$ cat config.mk
export PLATFORM = asap7
export DESIGN_NAME = timer_bank
export DESIGN_NICKNAME = d
export VERILOG_FILES = /design/src/rtl/timer_bank.sv
export SDC_FILE = /design/constraint.sdc
export NUM_CORES = 1
export LEC_CHECK = 0
export BUFFER_PORTS_ARGS = -buffer_cell BUFx2_ASAP7_75t_R
export CORE_AREA = 1 1 16 16.2
export CORNER = TC
export CTS_CLUSTER_DIAMETER = 40
export CTS_CLUSTER_SIZE = 30
export DETAILED_ROUTE_END_ITERATION = 10
export DIE_AREA = 0 0 17 17.2
export HOLD_SLACK_MARGIN = 3.0
export PLACE_DENSITY_LB_ADDON = 0.25
export SETUP_SLACK_MARGIN = 50.0
export SYNTH_ARGS = -nofsm -noshare
export SYNTH_HDL_FRONTEND = slang
export SYNTH_SLANG_ARGS = --single-unit
export TNS_END_PERCENT = 1
$ cat constraint.sdc
# times in ps, capacitances in fF
create_clock -name clk -period 780 [get_ports clk]
set_input_delay 117 -clock clk [delete_from_list [all_inputs] [get_ports clk]]
set_output_delay 117 -clock clk [all_outputs]
set_load 2 [all_outputs]
$ cat src/rtl/timer_bank.sv
// Bank of CHANNELS programmable down-counting timers sharing one prescaler.
// Latency: an enable written at edge t with period P raises pending after edge t+P*PRESCALE (PRESCALE=1).
// No backpressure: writes and acks are accepted every cycle; interrupts stay pending until acked.
//
// Ports:
//   clk, reset     - rising-edge clock, asynchronous active-high reset
//   wr_en/wr_sel   - register write strobe and target channel (sel >= CHANNELS is ignored)
//   wr_cfg/wr_data - 1: control write (bit0 enable, bit1 one-shot), 0: period write
//   ack            - per-channel clear of pending and overrun
//   interruptions  - pending[i] on bit IRQ_BASE+i, all other bits 0
//   overrun        - per-channel flag: expiry while still pending
module timer_bank #(
  parameter int CHANNELS = 4,
  parameter int WIDTH    = 16,
  parameter int PRESCALE = 1,
  parameter int IRQ_BASE = 0
) (
  input  logic                clk,
  input  logic                reset,
  input  logic                wr_en,
  input  logic [2:0]          wr_sel,
  input  logic                wr_cfg,
  input  logic [WIDTH-1:0]    wr_data,
  input  logic [CHANNELS-1:0] ack,
  output logic [7:0]          interruptions,
  output logic [CHANNELS-1:0] overrun
);

  localparam int PW = (PRESCALE > 1) ? $clog2(PRESCALE) : 1;

  logic [PW-1:0]       presc_q, presc_d;
  logic                tick;

  logic [WIDTH-1:0]    period_q [CHANNELS];
  logic [WIDTH-1:0]    period_d [CHANNELS];
  logic [WIDTH-1:0]    cnt_q    [CHANNELS];
  logic [WIDTH-1:0]    cnt_d    [CHANNELS];
  logic [CHANNELS-1:0] en_q, en_d;
  logic [CHANNELS-1:0] mode_q, mode_d;     // 1 = one-shot
  logic [CHANNELS-1:0] pend_q, pend_d;
  logic [CHANNELS-1:0] ovr_q, ovr_d;
  logic [CHANNELS-1:0] expire;
  logic [CHANNELS-1:0] sel_hit;

  // Free-running prescaler; runs regardless of channel enables.
  always_comb begin
    tick    = (presc_q == PW'(PRESCALE - 1));
    presc_d = tick ? '0 : presc_q + 1'b1;
  end

  always_comb begin
    expire  = '0;
    sel_hit = '0;
    for (int i = 0; i < CHANNELS; i++) begin
      // Only a counter sitting at 1 expires, so period 0 never fires.
      expire[i]  = tick && en_q[i] && (cnt_q[i] == WIDTH'(1));
      sel_hit[i] = wr_en && (wr_sel == 3'(i));
    end
  end

  always_comb begin
    period_d = period_q;
    cnt_d    = cnt_q;
    en_d     = en_q;
    mode_d   = mode_q;
    pend_d   = pend_q;
    ovr_d    = ovr_q;
    for (int i = 0; i < CHANNELS; i++) begin
      // Counting: decrement, or reload/stop on expiry.
      if (tick && en_q[i]) begin
        if (cnt_q[i] > WIDTH'(1)) begin
          cnt_d[i] = cnt_q[i] - WIDTH'(1);
        end else if (expire[i]) begin
          if (mode_q[i]) begin
            cnt_d[i] = '0;
            en_d[i]  = 1'b0;
          end else begin
            cnt_d[i] = period_q[i];
          end
        end
      end

      // Expiry beats ack for pending; ack beats expiry for overrun.
      if (expire[i]) begin
        pend_d[i] = 1'b1;
      end else if (ack[i]) begin
        pend_d[i] = 1'b0;
      end
      if (ack[i]) begin
        ovr_d[i] = 1'b0;
      end else if (expire[i] && pend_q[i]) begin
        ovr_d[i] = 1'b1;
      end

      // Register writes override the counting result; pending is unaffected.
      if (sel_hit[i]) begin
        if (wr_cfg) begin
          en_d[i]   = wr_data[0];
          mode_d[i] = wr_data[1];
          if (wr_data[0] && (cnt_q[i] == '0)) begin
            cnt_d[i] = period_q[i];
          end
        end else begin
          period_d[i] = wr_data;
          cnt_d[i]    = wr_data;
        end
      end
    end
  end

  always_ff @(posedge clk or posedge reset) begin
    if (reset) begin
      presc_q  <= '0;
      period_q <= '{default: '0};
      cnt_q    <= '{default: '0};
      en_q     <= '0;
      mode_q   <= '0;
      pend_q   <= '0;
      ovr_q    <= '0;
    end else begin
      presc_q  <= presc_d;
      period_q <= period_d;
      cnt_q    <= cnt_d;
      en_q     <= en_d;
      mode_q   <= mode_d;
      pend_q   <= pend_d;
      ovr_q    <= ovr_d;
    end
  end

  // Outputs come straight from flops.
  always_comb begin
    interruptions = '0;
    interruptions[IRQ_BASE +: CHANNELS] = pend_q;
  end

  assign overrun = ovr_q;

endmodule

==> results of run 1 <==
-- power by group --
group          internal, mW  switching (mW)  leakage [nW]
sequential            0.295          0.0840          26.4
combinational         0.163           0.121          66.7
clock                 0.120          0.0933          7.48
total                 0.579           0.298           101
-- cell type report --
cell class                      count  share of cell area [%]
Multi-Input combinational cell    640                   47.01
Clock inverter                     10                  0.6120
Tap cell                          112                   2.247
Tie cell                          148                   4.454
Inverter                          103                   3.130
Clock buffer                       22                   2.980
Sequential cell                   144                   37.56
Timing Repair Buffer               39                   2.006
-- worst max-delay path by stage --
stage | from | end | slack [ps] | cells after the start
after floorplan | reset | cnt_q[0] | 273 | 1
after global placement | wr_cfg | cnt_q[29] | 272 | 7
after detailed placement | wr_cfg | cnt_q[30] | 264 | 7
after CTS | wr_cfg | cnt_q[30] | 343 | 7
after global routing | wr_cfg | cnt_q[30] | 321 | 7
final | wr_cfg | cnt_q[30] | 330 | 7
-- cell usage in the layout, fill, tap and decap left out, types with 8 or more instances in the layout --
cell         count
AND4x2           8
AND2x2          34
OA21x2          91
AOI21x1         26
OAI22x1          8
OAI21x1         17
OR4x1            8
OA211x2         29
AO21x1          68
AO22x1          13
AO32x1           9
INVx1          102
TIEHIx1        144
XNOR2x2         22
BUFx10          19
AND4x1          41
OR2x2           22
OA22x2          16
NOR2x1          25
BUFx2           34
AND3x1          45
AO221x1         30
OR3x1           29
NAND2x1         61
AND5x1          15
DFFASRHQNx1    144
-- layer usage --
layer / wire length, um / GRT usage (%) / part of all wire, % / up-vias
M3: 1438 / 23.59 / 50 / 754
M5: 78 / 2.996 / 2.7 / 0
M2: 999 / 30.73 / 35 / 5588
M4: 375 / 2.230 / 13 / 61
M7: 0 / 0 / 0 / -
M6: 0 / 0 / 0 / 0
M1: - / - / - / 3562
-- cells by family after synthesis --
group	count (synthesis)	synth area share (%)
AOI/OAI and AO/OA	321	27.71
xor gates and xnor gates	23	2.791
buffers and inverters	161	6.939
DFF	144	41.30
other	2	0.06619
and+or+nand+nor	296	21.19
-- per-stage QoR --
step           total power, mW  worst slack (ps)
4_1_cts                 0.8745             343.4
3_3_place_gp            0.6595             271.8
5_1_grt                 0.9026             320.8
2_1_floorplan           0.6369             273.3
3_5_place_dp            0.6631             264.1
6_report                0.8770             329.7
-- registers in the layout, indices dropped and copies added, names as in the netlist --
register,count
mode_q,4
pend_q,4
period_q,64
cnt_q,64
overrun,4
en_q,4
-- worst max-delay path: cells and delay by family --
family | cells | cell delay (ps)
buffers and inverters | 3 | 197
AND/OR/NAND/NOR | 2 | 131
AO/OA/AOI/OAI | 2 | 52
==> reports/metrics.cfg, run 1 <==
[clocking]
clock_tree.buffer_depth=2
htreeDepth=4
post_cts_resized=0
cts_tree=built
insertion_delay_ps=85
cts_setup_buffers=0
clk_pin_slew_ps=17
clock-sinks=144
tritoncts.num_buffers=17
ctsHoldBuffers=0
cts_root_buf=BUFx4

[sta]
clock.fmax_ghz=2.221
timing.hold.ws_ps=40.47
relSlewSlack_pct=33.05
fin_crit_sh_pct=57.74
grt_setup_unrepaired=false
finalSetupViolCount=0
hold_viol_final=0
final.setup_skew_ps=5.739
worst_pin_slew_ps=214.3
setup-tns-final_ps=0
drv_slew=0
fin_crit_ps=450.3

[critical_path]
rr_startpoint=en_q[1]
crit_chain=BUFx2 -> INVx1 -> NAND2x1 -> BUFx3 -> AND2x2 -> AO21x1 -> AO211x2
timing.rr.end=cnt_q[46]
slowest_stage=NAND2x1
reg2reg_depth=6
worstPathRequired_ps=840
end_kind=flip-flop
cp-start-kind=input port
worstPathArrival_ps=510
criticalPathCategory=in2reg
reg2reg_slack_ps=382
cpPeakStageDelay_ps=98
cp_max_fo=25

[global_route]
grt_pass1_vias=8726
gr-total-overflow=0
grt_max_degree=84
grt_pass1_wl_um=4549
grtUsageTotal_pct=12.08

[synth]
yosysTopAreaCell=DFFASRHQNx1
yosysTopAreaCellShare_pct=41.30
synth_warnings=1
synthTopCellsByCount=DFFASRHQNx1 (144), INVx1 (103), OA21x2 (91), AO21x1 (68), NAND2x1 (61)
synth_most_common_cell=DFFASRHQNx1
yosys-top-cells-area=DFFASRHQNx1 (41%), OA21x2 (7.0%), AO21x1 (4.5%)
avgSynthCellArea_sq_um=0.1396
synthArstFlopShare_pct=100.0
ys.flop_type=DFFASRHQNx1
yosys_register_bits=144
yosysUniqueCellTypes=41
ys_seq_area_share_pct=41.30
syn_area_sq_um=132.2
syn-instance-count=947

[place]
hpwl_um=1955
io_buffers=34
place.gp.congestion=0.6058
place_area_sq_um=140.1
dpl.cell_count=1186

[hold_path]
holdPathEnd=overrun[3]
hold_class=in2reg
hold_start=ack[3]
holdPathStages=2

[floorplanning]
die_h_um=17.20
io_pins=39
dieWidth_um=17
start_util_pct=58.44
core_sq_um=226.2
fp.dieArea_sq_um=292.4
rows=56

[route]
drtIter0Drc=364
drt_wl_total_um=2891
vias=9965
antenna_left=0
route.detailed.drc=0
vias_per_cell=8.181
first_pass_iters=4
routedWlPerCell_um=2.374

[cells_and_area]
final_core_util_pct=64.26
num_antenna_cells=0
area_growth_syn_to_layout_pct=9.961
design_area_sq_um=145.3
fillerInstances=1189
multiInputGateArea_sq_um=68.32
num-nets-final=1120
final-seq-area_sq_um=54.59
instances_no_fill=1218
drive_gt1_share_pct=27.40

[power]
power_density_nw_per_um2=6034
ir_drop_mv=1.875
p_leak_nw=100.6

[run_status]
outcome=finished, final reports clean

[run]
maxCapViolCount=0

(Power assumes the default switching activity.)
==> inputs of run 2 (changes only) <==
==> constraint.sdc (replaced) <==
# times in ps, capacitances in fF
create_clock -name clk -period 455 [get_ports clk]
set_input_delay 68.25 -clock clk [delete_from_list [all_inputs] [get_ports clk]]
set_output_delay 68.25 -clock clk [all_outputs]
set_load 2 [all_outputs]
==> run 2 against run 1 <==
  * Sequential share of layout area is 0.35 points lower
  * Via count increased by 0.97%
  * Final area is 0.95% higher
  * Clock power increased by 63%
  * Non-clock buffer count up 19
  * Wire length rose by 0.90%
  * Largest power group unchanged
==> reports/metrics.cfg, run 2 (synthesized netlist as in run 1, its figures left out) <==
[run_status]
outcome=finished, final reports clean  ; unchanged

[critical_path]
worstPathRequired_ps=520  ; was 840 ps
reg2reg_depth=6  ; unchanged
end_kind=flip-flop  ; unchanged
worstPathArrival_ps=421  ; was 510 ps
crit_path_start=cnt_q[32]  ; was wr_cfg
criticalPathCategory=reg2reg  ; was in2reg
timing.rr.end=cnt_q[44]  ; was cnt_q[46]
cp_max_fo=12  ; was 25
rr_startpoint=cnt_q[32]  ; was en_q[1]
cp-start-kind=flip-flop  ; was input port
reg2reg_slack_ps=99  ; was 382 ps

[clocking]
htreeDepth=4  ; unchanged
clock_tree.buffer_depth=2  ; unchanged
clock-sinks=144  ; unchanged
cts_root_buf=BUFx4  ; unchanged
insertion_delay_ps=87  ; was 85 ps
cts_tree=built  ; unchanged
clk_pin_slew_ps=16  ; was 17 ps
tritoncts.num_buffers=17  ; unchanged

[run]
maxCapViolCount=0  ; unchanged

[hold_path]
hold_class=in2reg  ; unchanged
holdPathEnd=overrun[3]  ; unchanged
hold_start=ack[3]  ; unchanged
holdPathStages=3  ; was 2

[floorplanning]
start_util_pct=58.44  ; unchanged
dieWidth_um=17  ; unchanged
fp.dieArea_sq_um=292.4  ; unchanged
die_h_um=17.20  ; unchanged
io_pins=39  ; unchanged
rows=56  ; unchanged
core_sq_um=226.2  ; unchanged

[sta]
grt_setup_unrepaired=false  ; unchanged
setup-tns-final_ps=0  ; unchanged
fin_crit_sh_pct=78.14
relSlewSlack_pct=55.79  ; was 33.05%
final.setup_skew_ps=6.078  ; was 5.739 ps
drv_slew=0  ; unchanged
hold_viol_final=0  ; unchanged
clock.fmax_ghz=2.813
fin_crit_ps=355.5
worst_pin_slew_ps=141.5  ; was 214.3 ps
finalSetupViolCount=0  ; unchanged

[cells_and_area]
instances_no_fill=1237  ; was 1218
final_core_util_pct=64.87  ; was 64.26%
largest_registers=cnt_q x64, period_q x64  ; unchanged
num-nets-final=1139  ; was 1120
num_antenna_cells=0  ; unchanged
drive_gt1_share_pct=28.62  ; was 27.40%
area_growth_syn_to_layout_pct=11.01  ; was 9.961%
layout_common_cells=DFFASRHQNx1 (144), TIEHIx1 (144), INVx1 (102)  ; unchanged

[route]
vias=10062  ; was 9965
route.detailed.drc=0  ; unchanged
drt_wl_total_um=2917  ; was 2891 um
drtIter0Drc=304  ; was 364
first_pass_iters=5  ; was 4
routedWlPerCell_um=2.358  ; was 2.374 um
antenna_left=0  ; unchanged
vias_per_cell=8.134  ; was 8.181

[power]
totalPowerFinal_mw=1.490  ; was 0.8770 mW
p_leak_nw=102.8  ; was 100.6 nW
power_density_nw_per_um2=10150  ; was 6034 nW/um^2
ir_drop_mv=3.324  ; was 1.875 mV

[place]
place.gp.congestion=0.6094  ; was 0.6058
hpwl_um=2016  ; was 1955 um
io_buffers=34  ; unchanged
dpl.cell_count=1200  ; was 1186

[global_route]
grt_pass1_wl_um=4577  ; was 4549 um
grt_max_degree=63  ; was 84
grt_pass1_vias=8782  ; was 8726
gr-total-overflow=0  ; unchanged
grtUsageTotal_pct=12.17  ; was 12.08%

==> run 2: cell types whose count changed in the layout (fill, tap and decap cells not counted) <==
cell / before / now
BUFx8: 2 / 0
BUFx2: 34 / 41
BUFx3: 5 / 18
INVx4: 5 / 4
INVx5: 2 / 3
INVx3: 3 / 4
==> run 2: where the power goes <==
group | internal [mW] | switching [mW]
logic | 0.283 | 0.216
clock network | 0.188 | 0.160
registers | 0.506 | 0.136
total | 0.977 | 0.512
==> run 2: how the worst max path moves through the flow <==
| stage | to | cells past startpoint |
|---|---|---|
| 3_3_place_gp | cnt_q[57] | 6 |
| 3_5_place_dp | cnt_q[57] | 6 |
| 6_report | cnt_q[44] | 6 |
| 2_1_floorplan | cnt_q[10] | 7 |
| 5_1_grt | cnt_q[25] | 6 |
| 4_1_cts | cnt_q[25] | 6 |
==> run 2: repair_timing <==
action / CTS / global route
setup buffers: 0 / 0
endpoints found under the setup margin: 0 / 0
hold endpoints to repair: 6 / 2
gates resized for setup: 0 / 0
hold buffers: 3 / 2
==> run 2: layout make-up <==
class,count,area [sq um]
clock buffer,21,3.922
clock inverter,11,0.9769
fill,1210,79.45
inverter,103,4.549
multi-input combinational,640,68.32
sequential,144,54.59
tap,112,3.266
tie,148,6.474
timing repair buffer,58,4.622
==> run 2: worst max-delay path, stage by stage (launching register included) <==
cell and delay, ps:
DFFASRHQNx1 83, AND4x1 77, AND4x1 52, AND5x1 52
OA21x2 31, AND2x2 22, OR3x1 14
==> run 2: metrics by stage <==
step	worst slack [ps]	hold slack, ps	instance area [sq um]
2_1_floorplan	146.7	55.10	138.6
3_3_place_gp	104.5	56.64	141.5
3_5_place_dp	102.2	57.81	141.5
4_1_cts	103.2	3.914	146.6
5_1_grt	92.53	4.289	146.7
6_report	99.47	7.291	146.7
==> run 2: layer usage <==
layer,wire [um],up-vias,GRT usage [%]
M5,72,2,2.776
M3,1472,765,24.46
M2,1022,5630,29.87
M7,0,-,0
M4,348,65,2.679
M1,-,3600,-
M6,0,0,0
==> inputs of run 3 (changes only) <==
--- a/config.mk
+++ b/config.mk
@@ -5,13 +5,14 @@
 export SDC_FILE = /design/constraint.sdc
 export NUM_CORES = 1
 export LEC_CHECK = 0
+export ABC_AREA = 1
 export BUFFER_PORTS_ARGS = -buffer_cell BUFx2_ASAP7_75t_R
-export CORE_AREA = 1 1 16 16.2
+export CORE_AREA = 1 1 17.3 17.5
 export CORNER = TC
 export CTS_CLUSTER_DIAMETER = 40
 export CTS_CLUSTER_SIZE = 30
 export DETAILED_ROUTE_END_ITERATION = 10
-export DIE_AREA = 0 0 17 17.2
+export DIE_AREA = 0 0 18.3 18.5
 export HOLD_SLACK_MARGIN = 3.0
 export PLACE_DENSITY_LB_ADDON = 0.25
 export SETUP_SLACK_MARGIN = 50.0
==> constraint.sdc (replaced) <==
# times in ps, capacitances in fF
create_clock -name clk -period 290 [get_ports clk]
set_input_delay 43.5 -clock clk [delete_from_list [all_inputs] [get_ports clk]]
set_output_delay 43.5 -clock clk [all_outputs]
set_load 2 [all_outputs]
==> run 3 against run 2 <==
  * The flow now finishes with violations (negative setup slack)
  * Clock power increased by 68%
  * Die area is 16% higher
  * Count of clock-buffer cells in the layout grew 5
  * Clock skew is 0.56 ps higher
  * Combinational power grew to 2.6 times the previous value
  * Synthesized cell count up 23%
  * Critical path type unchanged
  * Largest cell class unchanged
==> reports/metrics.cfg, run 3 <==
[floorplanning]
io_pins=39  ; unchanged
dieWidth_um=18.30  ; was 17 um
fp.dieArea_sq_um=338.6  ; was 292.4 sq um
rows=60  ; was 56
start_util_pct=56.32  ; was 58.44%
core_sq_um=263.3  ; was 226.2 sq um
die_h_um=18.50  ; was 17.20 um

[cells_and_area]
drive_gt1_share_pct=28.69  ; was 28.62%
area_growth_syn_to_layout_pct=22.22  ; was 11.01%
design_area_sq_um=181.2  ; was 146.7 sq um
final_common_cell=INVx1
largest_registers=cnt_q x64, period_q x64  ; unchanged
num-nets-final=1537  ; was 1139
num_antenna_cells=0  ; unchanged
layout_common_cells=INVx1 (154), BUFx3 (151), DFFASRHQNx1 (144), TIEHIx1 (144), NAND2x1 (135)  ; was DFFASRHQNx1 (144), TIEHIx1 (144), INVx1 (102)
fillerInstances=1416  ; was 1210

[clocking]
htreeDepth=4  ; unchanged
clock_tree.buffer_depth=2  ; unchanged
clk_pin_slew_ps=17  ; was 16 ps
clock-sinks=144  ; unchanged
insertion_delay_ps=86  ; was 87 ps
cts_tree=built  ; unchanged
tritoncts.num_buffers=17  ; unchanged
cts_root_buf=BUFx4  ; unchanged

[critical_path]
crit_chain=NAND2x1 -> NOR2x1 -> NAND2x1 -> NOR2x2 -> AO21x1 -> AO21x1 -> NAND2x1 -> AO21x1  ; was AND4x1 -> AND4x1 -> AND5x1 -> OA21x2 -> AND2x2 -> OR3x1
worstPathRequired_ps=354  ; was 520 ps
worstPathArrival_ps=360  ; was 421 ps
cp_max_fo=5  ; was 12
cpPeakStageDelay_ps=79  ; was 83 ps
slowest_stage=DFFASRHQNx1  ; unchanged
end_kind=flip-flop  ; unchanged
cp-start-kind=flip-flop  ; unchanged
criticalPathCategory=reg2reg  ; unchanged

[power]
combPwrFrac_pct=46.7  ; was 33.5%
power_density_nw_per_um2=15610  ; was 10150 nW/um^2
p_sw_share_pct=38.07  ; was 34.38%
pwr-share-seq_pct=32.7  ; was 43.1%
p_leak_nw=145.2  ; was 102.8 nW
ir_drop_mv=8.503  ; was 3.324 mV
totalPowerFinal_mw=2.829  ; was 1.490 mW
internal_power_mw=1.752  ; was 0.9774 mW
switching_power_mw=1.077  ; was 0.5121 mW
clkPwrFrac_pct=20.6  ; was 23.3%

[place]
place_area_sq_um=170.7  ; was 141.5 sq um
place.gp.congestion=0.5877  ; was 0.6094
dp_slack_ps=-10.54  ; was 102.2 ps
io_buffers=34  ; unchanged
hpwl_um=2461  ; was 2016 um

[synth]
synthArstFlopShare_pct=100.0  ; unchanged
yosys-top-cells-area=DFFASRHQNx1 (37%), NAND2x1 (8.4%), AO21x1 (7.6%)  ; was DFFASRHQNx1 (41%), OA21x2 (7.0%), AO21x1 (4.5%)
ys.flop_type=DFFASRHQNx1  ; unchanged
yosys_register_bits=144  ; unchanged
yosysTopAreaCell=DFFASRHQNx1  ; unchanged
syn_area_sq_um=148.3  ; was 132.2 sq um
ys_seq_area_share_pct=36.81  ; was 41.30%
avgSynthCellArea_sq_um=0.1272  ; was 0.1396 sq um
yosysTopAreaCellShare_pct=36.81  ; was 41.30%
yosysUniqueCellTypes=34  ; was 41
syn-instance-count=1166  ; was 947
synth_most_common_cell=INVx1  ; was DFFASRHQNx1
synth_warnings=1  ; unchanged
synthTopCellsByCount=INVx1 (163), DFFASRHQNx1 (144), NAND2x1 (143), AO21x1 (129), NOR2x1 (118)  ; was DFFASRHQNx1 (144), INVx1 (103), OA21x2 (91), AO21x1 (68), NAND2x1 (61)

[sta]
hold_viol_final=0  ; unchanged
fin_crit_sh_pct=102.0  ; was 78.14%
drv_slew=0  ; unchanged
relSlewSlack_pct=66.32  ; was 55.79%
setup-tns-final_ps=-47.20  ; was 0 ps
grt_setup_unrepaired=true  ; was false
fin_crit_ps=295.8  ; was 355.5 ps
final.setup_skew_ps=6.635  ; was 6.078 ps
clock.fmax_ghz=3.381  ; was 2.813 GHz
finalSetupViolCount=14  ; was 0
timing.hold.ws_ps=5.524  ; was 7.291 ps
setup_slack_ps=-5.784  ; was 99.47 ps
worst_pin_slew_ps=107.8  ; was 141.5 ps

[global_route]
grtUsageTotal_pct=11.56  ; was 12.17%
grt_pass1_vias=10294  ; was 8782
grt_pass1_wl_um=5106  ; was 4577 um
grt_max_degree=38  ; was 63
gr-total-overflow=0  ; unchanged

[hold_path]
hold_class=in2reg  ; unchanged

[route]
drt_wl_total_um=3221  ; was 2917 um
route.detailed.drc=0  ; unchanged
vias_per_cell=6.868  ; was 8.134
vias=11284  ; was 10062
first_pass_iters=4  ; was 5
antenna_left=0  ; unchanged
routedWlPerCell_um=1.960  ; was 2.358 um
drtIter0Drc=219  ; was 304

[run_status]
outcome=finished, violations left  ; was finished, final reports clean
violations=negative setup slack

[run]
maxCapViolCount=0  ; unchanged

[run 3: power groups by stage]
stage	logic, mW	registers [mW]	clock network, mW
after floorplan	0.970	0.944	0
after global placement	1.24	0.934	0
after detailed placement	1.25	0.936	0
after CTS	1.31	0.924	0.585
after global routing	1.38	0.936	0.604
final	1.32	0.925	0.583
[run 3: final cells by class]
type,instances,area [sq um],area share [%]
sequential,144,54.59,30.12
multi-input combinational,809,84.21,46.46
timing repair buffer,226,19.83,10.94
clock inverter,6,0.4957,0.2735
tie,148,6.474,3.572
tap,120,3.499,1.931
clock buffer,26,4.782,2.639
inverter,164,7.363,4.062
[run 3: worst paths after layout]
path / start / end / slack, ps / cells after the start
max in group asynchronous: reset / cnt_q[54] / 178 / 5
min in group asynchronous: reset / period_q[40] / 8 / 4
worst max-delay path: cnt_q[17] / cnt_q[29] / -6 / 8
worst max register to register: cnt_q[17] / cnt_q[29] / -6 / 8
worst min register to register: overrun[2] / overrun[2] / 56 / 1
worst min-delay path: wr_data[13] / period_q[61] / 6 / 3
[run 3: timing repair]
item,CTS,global route
hold endpoints to repair,70,0
pin swaps,75,48
hold buffers,27,0
endpoints found under the setup margin,73,76
gates resized for setup,27,17
setup buffers,14,1
[run 3: cells by family after synthesis]
kind of cell | count (synthesis) | synth area share (%)
simple gates | 441 | 28.40
compound gates | 344 | 24.75
buf+inv | 211 | 7.384
flops | 144 | 36.81
xor+xnor | 24 | 2.596
other cells | 2 | 0.05899
[run 3: worst max-delay path, delay by kind of cell, from the launching register on]
kind             cells  cell delay (ps)
AO/OA/AOI/OAI        3               89
flip-flops           1               79
AND/OR/NAND/NOR      5              105
[run 3: through the flow]
stage	utilization [%]	instances
6_report	68.83	1643
2_1_floorplan	-	1312
5_1_grt	68.83	1643
3_3_place_gp	64.83	1569
4_1_cts	68.45	1642
3_5_place_dp	64.83	1569
[run 3: per-layer routing]
layer  vias up  track usage, %  wire, um
M1        4336               -         -
M6           0               0         0
M2        6304           26.33      1140
M4          50           2.681       306
M3         594           25.22      1726
M7           -               0         0
M5           0           1.929        47
